==> src/rtl/tx_ctrl_pkg.sv <==
// tx_ctrl_pkg: shared widths, FSM state encoding and helpers for the UART transmit sequencer.
// Contents: BYTE_W/WORD_W widths, tx_state_t state enum, is_wait() wait-state classifier.
package tx_ctrl_pkg;
   localparam int BYTE_W = 8;
   localparam int WORD_W = 16;
   typedef enum logic [3:0] {
      S_IDLE, S_SEND_0, S_ACK_0, S_DONE_0, S_DELAY, S_SEND_1, S_ACK_1, S_DONE_1, S_FINISH
   } tx_state_t;
   // States that block on the UART busy handshake (watchdog-supervised when enabled)
   function automatic logic is_wait(input tx_state_t s);
      return s inside {S_ACK_0, S_DONE_0, S_ACK_1, S_DONE_1};
   endfunction
endpackage

==> src/rtl/inter_byte_timer.sv <==
// inter_byte_timer: loadable down-counter that stops at zero and flags it.
// Ports: clock, reset (sync, active-high); i_load/i_load_val reload the count;
//        i_en decrements while non-zero; o_zero is high when the count is zero.
module inter_byte_timer #(
   parameter int W = 4
) (
   input  logic         clock,
   input  logic         reset,
   input  logic         i_load,
   input  logic [W-1:0] i_load_val,
   input  logic         i_en,
   output logic         o_zero
);
   logic [W-1:0] r_count;
   always_ff @(posedge clock) begin
      if (reset)
         r_count <= '0;
      else if (i_load)
         r_count <= i_load_val;
      else if (i_en && r_count != '0)
         r_count <= r_count - 1'b1;
   end
   assign o_zero = r_count == '0;
endmodule

==> src/rtl/tx_control.sv <==
// tx_control: sends one 16-bit word to a byte-wide UART TX driver as one byte
// (low) or two bytes (high first, then low), with an inter-byte idle gap.
// Ports: clock, reset (sync, active-high); i_tx_data/i_send16 captured when
//        i_tx_start is accepted in IDLE; i_uart_busy from the UART driver;
//        o_uart_data/o_uart_start drive the UART; o_busy spans the transfer;
//        o_done pulses on completion; o_timeout_err pulses on watchdog abort.
// Build option: define TX_CTRL_TIMEOUT_EN to enable the wait-state watchdog;
//        otherwise o_timeout_err is tied low and waits are unbounded.
module tx_control
   import tx_ctrl_pkg::*;
#(
   parameter int INTER_DELAY_CYCLES = 16,
   parameter int TIMEOUT_CYCLES     = 100000
) (
   input  logic              clock,
   input  logic              reset,
   input  logic [WORD_W-1:0] i_tx_data,
   input  logic              i_tx_start,
   input  logic              i_send16,
   input  logic              i_uart_busy,
   output logic [BYTE_W-1:0] o_uart_data,
   output logic              o_uart_start,
   output logic              o_busy,
   output logic              o_done,
   output logic              o_timeout_err
);
   localparam int DLY_W = INTER_DELAY_CYCLES > 0 ? $clog2(INTER_DELAY_CYCLES + 1) : 1;
   // Loaded with N-1 so DELAY occupies exactly N clocks before SEND_1
   localparam logic [DLY_W-1:0] DLY_LOAD = DLY_W'(INTER_DELAY_CYCLES > 0 ? INTER_DELAY_CYCLES - 1 : 0);

   if (INTER_DELAY_CYCLES < 0 || TIMEOUT_CYCLES < 1) begin : g_bad_param
      $error("tx_control: INTER_DELAY_CYCLES must be >= 0 and TIMEOUT_CYCLES >= 1");
   end

   tx_state_t         r_state, w_next;
   logic [WORD_W-1:0] r_word, w_word;
   logic              r_send16, w_send16;
   logic [BYTE_W-1:0] r_uart_data, w_uart_data;
   logic              r_uart_start, w_uart_start;
   logic              r_busy, w_busy;
   logic              r_done, w_done;
   logic              w_dly_load, w_dly_zero;

   inter_byte_timer #(.W(DLY_W)) u_delay (
      .clock      (clock),
      .reset      (reset),
      .i_load     (w_dly_load),
      .i_load_val (DLY_LOAD),
      .i_en       (r_state == S_DELAY),
      .o_zero     (w_dly_zero)
   );

`ifdef TX_CTRL_TIMEOUT_EN
   localparam int TO_W = $clog2(TIMEOUT_CYCLES + 1);
   logic r_timeout_err, w_timeout_err, w_wd_load, w_wd_zero;
   inter_byte_timer #(.W(TO_W)) u_watchdog (
      .clock      (clock),
      .reset      (reset),
      .i_load     (w_wd_load),
      .i_load_val (TO_W'(TIMEOUT_CYCLES - 1)),
      .i_en       (is_wait(r_state)),
      .o_zero     (w_wd_zero)
   );
`endif

   always_comb begin
      w_next       = r_state;
      w_word       = r_word;
      w_send16     = r_send16;
      w_uart_data  = r_uart_data;
      w_uart_start = 1'b0;
      w_busy       = r_busy;
      w_done       = 1'b0;
      case (r_state)
         S_IDLE: if (i_tx_start) begin
            w_word   = i_tx_data;
            w_send16 = i_send16;
            w_busy   = 1'b1;
            w_next   = S_SEND_0;
         end
         S_SEND_0: begin
            w_uart_data  = r_send16 ? r_word[15:8] : r_word[7:0];
            w_uart_start = 1'b1;
            w_next       = S_ACK_0;
         end
         S_ACK_0:  w_next = i_uart_busy ? S_DONE_0 : S_ACK_0;
         S_DONE_0: if (!i_uart_busy)
            w_next = !r_send16 ? S_FINISH : INTER_DELAY_CYCLES != 0 ? S_DELAY : S_SEND_1;
         S_DELAY:  w_next = w_dly_zero ? S_SEND_1 : S_DELAY;
         S_SEND_1: begin
            w_uart_data  = r_word[7:0];
            w_uart_start = 1'b1;
            w_next       = S_ACK_1;
         end
         S_ACK_1:  w_next = i_uart_busy ? S_DONE_1 : S_ACK_1;
         S_DONE_1: w_next = i_uart_busy ? S_DONE_1 : S_FINISH;
         S_FINISH: begin
            w_done = 1'b1;
            w_busy = 1'b0;
            w_next = S_IDLE;
         end
         default:  w_next = S_IDLE;
      endcase
`ifdef TX_CTRL_TIMEOUT_EN
      // A normal handshake step on the expiry clock wins over the abort
      w_timeout_err = 1'b0;
      if (is_wait(r_state) && w_wd_zero && w_next == r_state) begin
         w_timeout_err = 1'b1;
         w_busy        = 1'b0;
         w_next        = S_IDLE;
      end
      w_wd_load = is_wait(w_next) && w_next != r_state;
`endif
      w_dly_load = r_state == S_DONE_0 && w_next == S_DELAY;
   end

   always_ff @(posedge clock) begin
      if (reset) begin
         r_state      <= S_IDLE;
         r_word       <= '0;
         r_send16     <= 1'b0;
         r_uart_data  <= '0;
         r_uart_start <= 1'b0;
         r_busy       <= 1'b0;
         r_done       <= 1'b0;
      end else begin
         r_state      <= w_next;
         r_word       <= w_word;
         r_send16     <= w_send16;
         r_uart_data  <= w_uart_data;
         r_uart_start <= w_uart_start;
         r_busy       <= w_busy;
         r_done       <= w_done;
      end
   end

`ifdef TX_CTRL_TIMEOUT_EN
   always_ff @(posedge clock) begin
      if (reset)
         r_timeout_err <= 1'b0;
      else
         r_timeout_err <= w_timeout_err;
   end
   assign o_timeout_err = r_timeout_err;
`else
   assign o_timeout_err = 1'b0;
`endif

   assign o_uart_data  = r_uart_data;
   assign o_uart_start = r_uart_start;
   assign o_busy       = r_busy;
   assign o_done       = r_done;
endmodule
==> config.mk <==
export PLATFORM = ihp-sg13g2
export DESIGN_NAME = tx_control
export DESIGN_NICKNAME = d
export VERILOG_FILES = /design/src/rtl/tx_ctrl_pkg.sv /design/src/rtl/inter_byte_timer.sv /design/src/rtl/tx_control.sv
export SDC_FILE = /design/constraint.sdc
export NUM_CORES = 1
export LEC_CHECK = 0
export BUFFER_PORTS_ARGS = -buffer_cell sg13g2_buf_2
export CORE_AREA = 17 17 92 95
export CTS_BUF_LIST = sg13g2_buf_4 sg13g2_buf_8
export DETAILED_ROUTE_END_ITERATION = 8
export DIE_AREA = 0 0 109 112
export PLACE_DENSITY = 0.95
export REMOVE_ABC_BUFFERS = 1
export SLEW_MARGIN = 10
export SYNTH_ARGS = -nofsm -noshare
export SYNTH_HDL_FRONTEND = slang
export SYNTH_SLANG_ARGS = --single-unit
export TNS_END_PERCENT = 100
==> constraint.sdc <==
create_clock -name clock -period 2.1 [get_ports clock]
set_clock_uncertainty 0.05 [all_clocks]
set_input_delay 0.105 -clock clock [delete_from_list [all_inputs] [get_ports clock]]
set_output_delay 0.105 -clock clock [all_outputs]
set_load 0.02 [all_outputs]
==> Yosys cells after proc, flatten, opt, wreduce, memory -nomap -nowiden <==
Index checks and enable logic that the tools add are counted.
{ "totals": {"reg_bits": 37, "output_inout_bits": 12, "word_cells": 48, "input_bits": 21} }
{ "op_classes": {"addsub": 1, "muxes": 16, "reduce_logical": 12, "eq_ne": 10} }
{ "op_table": {"columns": ["op", "count"], "rows": [
  ["one-hot mux 4 bit (8 select lines)", 1],
  ["two-way mux 4 bit", 6],
  ["== test 4 x 3 -> 1 bit, second input constant", 5],
  ["one-hot mux 8 bit (2 select lines)", 1],
  ["== test 4 x 2 -> 1 bit, second input constant", 2],
  ["two-way mux 8 bit", 1],
  ["two-way mux 1 bit", 6],
  ["nonzero test 2 bit", 3],
  ["zero test 5 bit", 1],
  ["nonzero test 5 bit", 1],
  ["subtractor 5 x 1 -> 5 bit, second input constant", 1],
  ["== test 4 x 1 -> 1 bit, second input constant", 1],
  ["== test 4 bit, second input constant", 1],
  ["zero test 4 bit", 1],
  ["AND reduction 2 bit", 2],
  ["OR reduction 2 bit", 2],
  ["logical AND 1 bit", 2],
  ["inequality test 2 bit, second input constant", 1],
  ["one-hot mux 1 bit (2 select lines)", 1]
]} }

==> Depth between registers and ports, before layout <==
Gate-level depths: netlist (run 1).
{ "depth": {"word_depth": 6, "depth_mapped": 7, "depth_no_buf": 4} }

==> By module <==
A second synthesis (run 1) with hierarchy kept.
{ "unflattened": {"hier_cells": 194, "hier_area_um2": 3365.6} }
{ "by_module_without_submodules": {"columns": ["module", "cells_per_inst", "area_each_um2", "seq_area_each_um2", "instances"], "rows": [
  ["tx_control", 157, 2803.2, 1567.6, 1],
  ["inter_byte_timer", 37, 562.4, 244.9, 1]
]} }

==> Worst setup path after synthesis (run 1) <==
Ideal clock, no wire load.
{ "synth_path": {"kind": "reg2reg", "from": "register r_state[1]", "to": "register r_send16", "t_arrival_ns": 0.786, "path_stages_with_launch": 7, "period_less_slack_ns": 0.964, "slack_ns": 1.136, "required_time_ns": 1.922, "cell_sequence": "dfrbpq_1 > nor3_2 > and3_1 > buf_8 > buf_16 > nand2_2 > a21oi_2"} }
{ "synth_between": {"elab_chain_cells": 2} }
{ "synth_lines": {"columns": ["item", "line_no", "text"], "rows": [
  ["start, declared", "tx_control.sv:35", "tx_state_t r_state, w_next;"],
  ["start signal, assigned", "tx_control.sv:127", "r_state <= w_next;"],
  ["zero test 4 bit", "tx_control.sv:74", "case (r_state)"],
  ["AND reduction 2 bit (no line)", null, null],
  ["end signal, assigned", "tx_control.sv:129", "r_send16 <= w_send16;"],
  ["end, declared", "tx_control.sv:37", "logic r_send16, w_send16;"]
]} }
Every way passes these cells.
A chain may end at the register's enable or synchronous reset.

==> Final worst setup path (run 1) <==
{ "layout_path": {"from": "register r_state[1]", "to": "register r_word[3]"} }
{ "layout_between": {"elab_chain_cells": 2} }
{ "layout_lines": {"columns": ["item", "line_no", "text"], "rows": [
  ["zero test 4 bit", "tx_control.sv:74", null],
  ["AND reduction 2 bit (no line)", null, null],
  ["end signal, assigned", "tx_control.sv:128", "r_word <= w_word;"],
  ["end, declared", "tx_control.sv:36", "logic [WORD_W-1:0] r_word, w_word;"]
]} }
Every way passes these cells.

==> results of run 1 <==
## layer usage
metal	GRT usage, %	up-vias	routed length [um]
Metal5	0	-	0
Metal2	19.8	664	3260
Metal3	9.66	47	2390
Metal1	-	809	-
Metal4	0.410	0	258
## worst min-delay path by stage
stage | start | endpoint | slack, ns
after global routing | i_tx_data[10] | r_word[10] | 0.02
after global placement | reset | r_word[3] | 0.21
after floorplan | reset | r_send16 | 0.10
after CTS | i_tx_data[6] | r_word[6] | 0.0006
final | i_tx_data[15] | r_word[15] | 0.008
after detailed placement | reset | r_word[3] | 0.21
## layout make-up
cell class	instances	share of cell area, %
Clock buffer	9	3.13
Clock inverter	3	0.391
Inverter	6	0.782
Multi-Input combinational cell	132	31.6
Sequential cell	37	43.4
Tie cell	38	6.60
Timing Repair Buffer	56	14.1
## power by group through the flow
stage	Sequential, W	Clock [W]	Combinational (W)
3_3_place_gp	0.00103	0	0.000147
4_1_cts	0.00102	0.000322	0.000165
3_5_place_dp	0.00104	0	0.000151
5_1_grt	0.00103	0.000353	0.000192
6_report	0.00103	0.000314	0.000173
2_1_floorplan	0.00104	0	0.0000857
## Yosys cell counts (all sizes together)
cell type | count | area, um^2
dfrbpq | 37 | 1810
nand2 | 35 | 290
a21oi | 21 | 245
nor2 | 20 | 145
buf | 12 | 174
nor3 | 12 | 116
mux2 | 8 | 145
inv | 6 | 32.7
nand3 | 6 | 54.4
o21ai | 6 | 54.4
nor2b | 4 | 43.5
nor4 | 4 | 43.5
a21o | 2 | 25.4
and2 | 2 | 18.1
and3 | 2 | 25.4
nand2b | 2 | 18.1
nand3b | 2 | 25.4
nand4 | 2 | 21.8
a22oi | 1 | 10.8
and4 | 1 | 14.5
or2 | 1 | 9.07
or3 | 1 | 12.7
tiehi | 1 | 7.26
tielo | 1 | 7.26
## kinds of logic after synthesis
group           after synthesis  synth area share, %
simple gates                 94                 25.0
flops                        37                 54.1
compound gates               30                 10.0
buf+inv                      18                 6.17
mux                           8                 4.33
other cells                   2                0.433
## sequential cells by signal (all words and copies together) (netlist names)
register	count
u_delay.r_count	5
r_word	16
r_send16	1
o_busy	1
o_uart_start	1
r_state	4
o_uart_data	8
o_done	1
## worst max-delay path, stage by stage (launching register included)
cell,delay [ns]
dfrbpq_1,0.25
nor3_2,0.18
nand3_1,0.24
buf_1,0.18
buf_1,0.17
nand2_1,0.08
a21oi_2,0.06
dlygate4sd3_1,0.37
## per-stage QoR
stage | hold slack [ns] | setup slack (ns)
global placement | 0.211 | 0.889
detailed placement | 0.212 | 0.815
CTS | 0.000621 | 0.438
finish | 0.00828 | 0.406
global route | 0.0150 | 0.308
floorplan | 0.105 | 0.906
## what timing repair did
item	in CTS	in global routing
hold endpoints to repair	11	4
resized for setup	0	0
hold buffers	10	4
==> summary.md, run 1 <==
| Metric | Value |
|---|---|
| Tot Pwr | 0.00151 W |
| Diodes inserted | 0 |
| Final Hold Vio Count | 0 |
| WP data required | 2.15 ns |
| Switch share | between 10% and 20% |
| Critical path class | register to register |
| Final worst-path cycle share | between 80 and 90% |
| Yosys warns | 1 |
| P_sw | 0.000267 W |
| RSZ-0062 raised after global routing | no |
| DIE HEIGHT | roughly 110 um |
| VDD IR max | 1.96 mV |
| Detailed Route WL | 5910 um |
| Fillers | 247 |
| Clk sinks | 37 |
| GR Util All Layers | 7.06% |
| R2r setup slk | 0.41 ns |
| Root Buffer | buf_4 |
| Flops & latches, synth | 37 |
| Via density | ~5.4 |
| Slew HR | 90.0% |
| Combinational share of power | 11.4% |
| # nets final | between 300 and 400 |
| Most frequent cells in the layout | 37 x dfrbpq_1, 37 x tiehi, 31 x buf_2 |
| Final std cells w/o fill | 281 |
| Setup crit start | r_state[1] |
| Clk pwr share | 20.8% |
| Worst Setup Start Kind | register |
| GPL Wtd Cong | 0.476 |
| Setup crit end | r_word[3] |
| Minimum clock period | ~1.7 ns |
| Final core occ | approximately 74% |
| P_int | approximately 0.0012 W |
| Slew Limit Fails | 0 |
| Area grow syn2layout | 24.6% |
| Starting Density | 59.6% |
| Clk slew on worst S/H paths | 0.04 ns |
| CORE AREA | between 5000 and 6000 um^2 |
| Well Taps | 0 |
| Flop pwr share | 67.8% |
| Max-fanout violation count | 0 |
| Clk Latency, worst-skew pair | 0.22 ns |
| Share of layout cells above drive strength 1 | between 20% and 30% |
| Routed Antenna Nets | 0 |
| Fmax | ~590 MHz |
| FP Rows | 20 |
| Placed wire-length estimate | roughly 4100 um |
| Global-route wire length before repair | 9300 um |
| Mean post-synth cell area | around 18 um^2 |
| Die Area | 12200 um^2 |
| Area of the multi-input gates | 1320 um^2 |
| CTS tree | built |
| Seq/Total Area, Yosys | 54.1% |
| Placed cell count | 255 |
| Worst slew pin tran | 0.250 ns |
| CP arrival | 1.75 ns |
| DRC viols | 0 |
| Hold path depth | 3 |
| Setup Total Neg Slack | 0 ns |
| Initial antenna violation count | 0 |
| Largest net degree at the start of global routing | 9 |
| Placed cell area | 3800 um^2 |
| Status | complete, no violations |
| Reg2Reg Depth | 7 |
| PortBufs | 31 |
| Hold Crit Class | input pin to register |
| CP endpoint kind | register |
| Clock buffer depth | 2 |
| Vias | 1520 |
| CP Max Fanout | 8 |
| Design Area, Final | 4180 um^2 |
| Post-Syn Area | 3350 um^2 |
| Power per cell area | ~360 nW/um^2 |
| H-tree depth | 3 |
| Overflow after GRT | 0 |
| Post-CTS setup buffer count | 0 |
| Inserted Clock Buffers | 9 |
| I/O pin cnt | 33 |
| Final setup vio count | 0 |
| Synth cell types | 32 |
| Initial DRC Count | 85 |
| Vias in the first global route | ~1500 |
| Seq. cell area | roughly 1800 um^2 |
| Worst R2R Start | r_state[1] |
| Die width | roughly 110 um |
| Leakage | roughly 120 nW |
| WL/cell | around 21 um |
| First-pass DRT Iterations | 4 |
| Max Cap Viol | 0 |
| FF-to-FF End | r_word[3] |
| Cells after Synth | 189 |
No activity file was read; power rests on OpenSTA's default activity.
==> run 2: changes to the inputs <==
Settings changed: ABC_AREA set to 1, CORE_AREA 17 17 92 95 to 17 17 95 98, DIE_AREA 0 0 109 112 to 0 0 112 115, PLACE_DENSITY 0.95 to 0.93.
Clock period 2.1 ns to 1.65 ns, I/O delays scaled along.
==> run 2 against run 1 <==
Flip-flop and latch count stayed put. Combinational power is 15% higher. Synthesized cell count is 15% higher. Via count is 1.1% higher. Sequential share of layout area is 1.7 points higher. Critical path depth stayed put. Maximum frequency is 41% higher. Global-route usage is 0.35 points lower. Register-to-register slack better by 0.05 ns. First-iteration DRC count is 20% higher. Critical endpoint is now r_word[5]. Largest power group unchanged. Highest routed layer unchanged.
==> summary.md, run 2 <==
| Metric | Value |
|---|---|
| Global route hottest layer | Metal2 |
| DRC viols | 0 |
| Via density | 5.12 |
| Metal3 global-route usage | 9.06% |
| Slew Limit Fails | 0 |
| Minimum clock period | 1.20 ns |
| Worst R2R Start | r_state[3] |
| CP arrival | 1.24 ns |
| Hold Path End | r_word[2] |
| Slew HR | 92.5% |
| Seq/Total Area, Yosys | 54.5% |
| Reg2Reg Depth | 7 |
| Hold_sp | i_tx_data[2] |
| Most frequent cells after synthesis | 37 x dfrbpq_1, 29 x a21oi_1, 28 x inv_1 |
| Inserted Clock Buffers | 9 |
| CTS tree | built |
| Flops & latches, synth | 37 |
| Synth area leader | dfrbpq_1 |
| H-tree depth | 3 |
| Metal2 usage | between 15 and 20% |
| Clock buffer depth | 2 |
| Area grow syn2layout | 20.7% |
| Fillers | between 200 and 300 |
| Yosys warns | 1 |
| Overflow after GRT | 0 |
| Cells after Synth | 217 |
| I/O pin cnt | 33 |
| First-pass DRT Iterations | 4 |
| Critical path class | register to register |
| WP data required | 1.70 ns |
| Detailed Route WL | 5550 um |
| Post-CTS resize count | 0 |
| Fmax | 835 MHz |
| FP Rows | 20 |
| Routed Antenna Nets | 0 |
| Clk Latency, worst-skew pair | 0.22 ns |
| Most frequent cells in the layout | 37 x dfrbpq_1, 37 x tiehi, 31 x inv_1, 31 x buf_2, 29 x a21oi_1 |
| CP Max Fanout | 6 |
| Placed wire-length estimate | about 4300 um |
| Vias | 1537 |
| CP endpoint kind | register |
| Clk sinks | 37 |
| Max FFs per register | 16 |
| Yosys top cell area share | 54.5% |
| Diodes inserted | 0 |
| Vias in the first global route | 1617 |
| Synth cell types | 24 |
| DIE HEIGHT | around 120 um |
| FF-to-FF End | r_word[5] |
| Initial antenna violation count | 0 |
| Initial DRC Count | just over 100 |
| CORE AREA | 5840 um^2 |
| Global-route wire length before repair | 9380 um |
| Synth area leaders | dfrbpq_1 54%, a21oi_1 7.9%, o21ai_1 7.4% |
| Hold_buf cts | 0 |
| Post-CTS setup buffer count | 0 |
| RSZ-0062 raised after global routing | no |
| Die width | approximately 110 um |
| Post-synth top flop | dfrbpq_1 |
| R2r setup slk | 0.45 ns |
| Max Cap Viol | 0 |
| Metal4 GRT Util | 0% |
| Worst slew pin tran | between 0.15 and 0.2 ns |
| PortBufs | 31 |
| Hold path depth | 3 |
| Final Hold Vio Count | 0 |
| Post-Syn Area | roughly 3300 um^2 |
| Worst Setup Start Kind | register |
| Share of layout cells above drive strength 1 | 18.7% |
| Final worst-path cycle share | 72.6% |
| Hold Crit Class | input pin to register |
| Starting Density | 57.0% |
| GPL Wtd Cong | 0.465 |
| GR Util All Layers | under 10% |
| WL/cell | 18.5 um |
| Final setup vio count | 0 |
| # nets final | 320 |
| Power per cell area | 478 nW/um^2 |
| Setup Total Neg Slack | 0 ns |
| Die Area | 12900 um^2 |
| Max-fanout violation count | 0 |
| VDD IR max | 4.61 mV |
| Largest Register | r_word |
| Seq. cell area | about 1800 um^2 |
| Mean post-synth cell area | roughly 15 um^2 |
| Clk slew on worst S/H paths | 0.04 ns |
| Leakage | 134 nW |
| WHS | 0.0186 ns |
| Placed cell count | 288 |
| Well Taps | 0 |
| Area of the multi-input gates | approximately 1200 um^2 |
| Final std cells w/o fill | 300 |
| Largest net degree at the start of global routing | 9 |
| Root Buffer | buf_4 |
| Top-count cell post-synth | dfrbpq_1 |
| Status | complete, no violations |
-- run 2: logic make-up (layout without fill, tap and decap cells) --
family | count (synthesis) | after routing | synth area share (%)
AOI/OAI and AO/OA | 58 | 58 | 16.0
buffers and inverters | 41 | 88 | 8.51
and+or+nand+nor | 78 | 78 | 20.1
other | 2 | 38 | 0.436
xor gates and xnor gates | 1 | 1 | 0.436
DFF | 37 | 37 | 54.5
-- run 2: power by group --
| group | internal [W] | switching, W | total, W |
|---|---|---|---|
| clock network | 0.000205 | 0.000196 | 0.000401 |
| registers | 0.00130 | 0.0000208 | 0.00132 |
| logic | 0.0000713 | 0.000127 | 0.000199 |
-- run 2: worst max path at each step --
stage	start	to	slack [ns]	depth (start not counted)
floorplan	r_state[3]	o_uart_data[6]	0.17	6
detailed placement	r_state[3]	r_word[5]	0.47	7
global placement	r_state[3]	r_word[13]	0.54	7
global route	r_state[3]	r_word[1]	0.35	7
CTS	r_state[3]	r_word[5]	0.46	7
finish	r_state[3]	r_word[5]	0.45	7
-- run 2: worst max-delay path, stage by stage, from the launching register on --
cell and delay [ns]:
dfrbpq_1 0.24, nor3_2 0.14, nand2_2 0.11, buf_1 0.13, buf_1 0.12, buf_1 0.13
o21ai_1 0.12, a21oi_1 0.05
-- run 2: final cells by class --
class,count,area share (%)
flip-flops and latches,37,45.1
multi-input cells,137,30.3
repair buffers,46,9.71
tie cells,38,6.87
inverters,30,4.34
clock buffers,9,3.25
clock inverters,3,0.407
-- run 2: metal layers --
metal   up-vias  wire (um)  part of all wire (%)
Metal1      852          -                     -
Metal2      665       3280                    59
Metal3       20       2170                    39
Metal4        0         99                   1.8
Metal5        -          0                     0
-- run 2: per-stage QoR --
step,total power (W),setup slack [ns],area (um^2),utilization (%)
2_1_floorplan,0.00145,0.167,3480,-
3_3_place_gp,0.00152,0.545,3870,66.2
3_5_place_dp,0.00153,0.473,3870,66.2
4_1_cts,0.00193,0.456,4020,68.8
5_1_grt,0.00200,0.353,4020,68.8
6_report,0.00192,0.452,4020,68.8
==> run 3: changes to the inputs <==
Settings changed: ABC_AREA 1 to 0, CORE_AREA 17 17 95 98 to 17 17 99 102, DIE_AREA 0 0 112 115 to 0 0 116 119, PLACE_DENSITY 0.93 to 0.89.
Clock period 1.65 ns to 1 ns, I/O delays scaled along.
==> run 3 against run 2 <==
The run now ends with setup timing unresolved. Core utilization is 3.1 points higher. Clock-buffer cell count stayed put. Routed wire length is 25% higher. Via count is 9.5% higher. Sequential power is 64% higher. Register-to-register slack worse by 0.46 ns. Critical path type unchanged. Highest routed layer is now Metal5.
==> summary.md, run 3 (synthesis gave the netlist of run 1 again) <==
| Metric | Value |
|---|---|
| RSZ-0062 raised after global routing | yes |
| Initial antenna violation count | 0 |
| Final core occ | 71.9% |
| Die Area | 13800 um^2 |
| Final Hold Vio Count | 0 |
| H-tree depth | 3 |
| Starting Density | roughly half |
| Slew HR | 90.4% |
| Detailed Route WL | 6940 um |
| Hold Path End | r_state[0] |
| Reg2Reg Depth | 6 |
| Vias | 1683 |
| VDD IR max | roughly 3.9 mV |
| Worst slew pin tran | around 0.24 ns |
| GR Util All Layers | 6.81% |
| Most common cell after layout, fill and taps aside | tiehi |
| CP arrival | 1.06 ns |
| Worst Setup Start Kind | register |
| Final setup vio count | 2 |
| Tot Pwr | 0.00331 W |
| # nets final | 331 |
| Die width | 116 um |
| GPL Wtd Cong | 0.475 |
| Area grow syn2layout | 38.9% |
| Initial DRC Count | 92 |
| Via density | 5.41 |
| Diodes inserted | 0 |
| FF-to-FF End | r_state[0] |
| Failing checks | setup timing |
| WP data required | 1.06 ns |
| CP endpoint kind | register |
| Clk slew on worst S/H paths | around 0.040 ns |
| Clk sinks | 37 |
| DIE HEIGHT | about 120 um |
| FP Rows | 21 |
| Root Buffer | buf_4 |
| Most frequent cells in the layout | 37 x tiehi, 34 x buf_2, 32 x dfrbpq_1 |
| Max-fanout violation count | 0 |
| Placed wire-length estimate | around 4600 um |
| Critical Path Slowest Stage Cell | dfrbpq_2 |
| Power per cell area | 712 nW/um^2 |
| WL/cell | 22.3 um |
| Leakage | 146 nW |
| Global-route wire length before repair | 10200 um |
| Critical path class | register to register |
| Minimum clock period | ~1 ns |
| I/O pin cnt | 33 |
| CORE AREA | 6480 um^2 |
| Status | complete, but fails checks |
| Max Cap Viol | 0 |
| Share of layout cells above drive strength 1 | 32.8% |
| Max FFs per register | 16 |
| Clk Latency, worst-skew pair | 0.23 ns |
| Final worst slack | -0.00490 ns |
| Final worst-path cycle share | 100% |
| Hold_sp | i_uart_busy |
| CTS tree | built |
| CP Max Fanout | 5 |
| CP max stage delay | around 0.21 ns |
| Hold Crit Class | input pin to register |
| Well Taps | 0 |
| PortBufs | 31 |
| Worst R2R Start | r_state[1] |
| Inserted Clock Buffers | 9 |
| Clock buffer depth | 2 |
| Largest net degree at the start of global routing | 9 |
| Overflow after GRT | 0 |
| Cell family with most CP delay | simple AND/OR/NAND/NOR gates |
| Hold path depth | 4 |
| R2r setup slk | -0.005 ns |
| WHS | 0.110 ns |
| Routed Antenna Nets | 0 |
| Buf+Inv Stages, Crit Path | 2 |
| DRC viols | 0 |
| Fmax | 995 MHz |
| Slew Limit Fails | 0 |
| Vias in the first global route | 1619 |
| First-pass DRT Iterations | 4 |
| Critical-path cell list | buf_2, nor2_2, nand4_1, buf_1, o21ai_1, and2_1 |
| Largest Register | r_word |
==> run 3: report_power, final <==
group / switching (W) / internal, W / total [W]
clock network: 0.000342 / 0.000338 / 0.000681
logic: 0.000240 / 0.000236 / 0.000476
registers: 0.0000384 / 0.00212 / 0.00216
==> run 3: how the worst max path moves through the flow <==
stage | from | end | slack [ns] | cells past startpoint
after detailed placement | u_delay.r_count[2] | u_delay.r_count[2] | -0.05 | 4
final | r_state[1] | r_state[0] | -0.005 | 6
after global routing | r_state[1] | r_state[0] | -0.04 | 6
after CTS | r_state[2] | u_delay.r_count[2] | -0.008 | 4
after floorplan | r_state[1] | u_delay.r_count[1] | -0.19 | 4
after global placement | u_delay.r_count[1] | u_delay.r_count[1] | -0.004 | 4
==> run 3: metal layers <==
layer	GRT usage (%)	wire, um	vias to the layer above
Metal5	0	23	-
Metal4	0.458	411	4
Metal3	8.67	2480	69
Metal2	19.9	4030	737
Metal1	-	-	873
==> run 3: repair_timing <==
item,in CTS,in global routing
setup buffers,3,8
hold buffers,19,0
hold endpoints to repair,18,0
pin swaps,5,19
gates resized for setup,5,30
setup endpoints to repair,21,30
==> run 3: worst reg2reg max path: stages, from the launching register on <==
cell	delay [ns]
dfrbpq_2	0.21
buf_2	0.10
nor2_2	0.09
nand4_1	0.19
buf_1	0.11
o21ai_1	0.04
and2_1	0.10
==> run 3: final cells by class <==
type                    instances  area, um^2
clock buffers                   9         131
clock inverters                 3        16.3
fillers                       295        1820
inverters                       6        32.7
multi-input cells             132        1440
flip-flops and latches         37        1820
tie cells                      38         276
repair buffers                 86         945
==> run 3: metrics by stage <==
stage / setup slack, ns / TNS, ns / std cells / area [um^2]
after CTS: -0.00840 / -0.0113 / 304 / 4470
after detailed placement: -0.0520 / -0.178 / 270 / 3970
after floorplan: -0.194 / -2.79 / 213 / 3440
after global placement: -0.00379 / -0.00784 / 270 / 3970
final: -0.00490 / -0.00881 / 311 / 4660
after global routing: -0.0444 / -0.436 / 311 / 4660
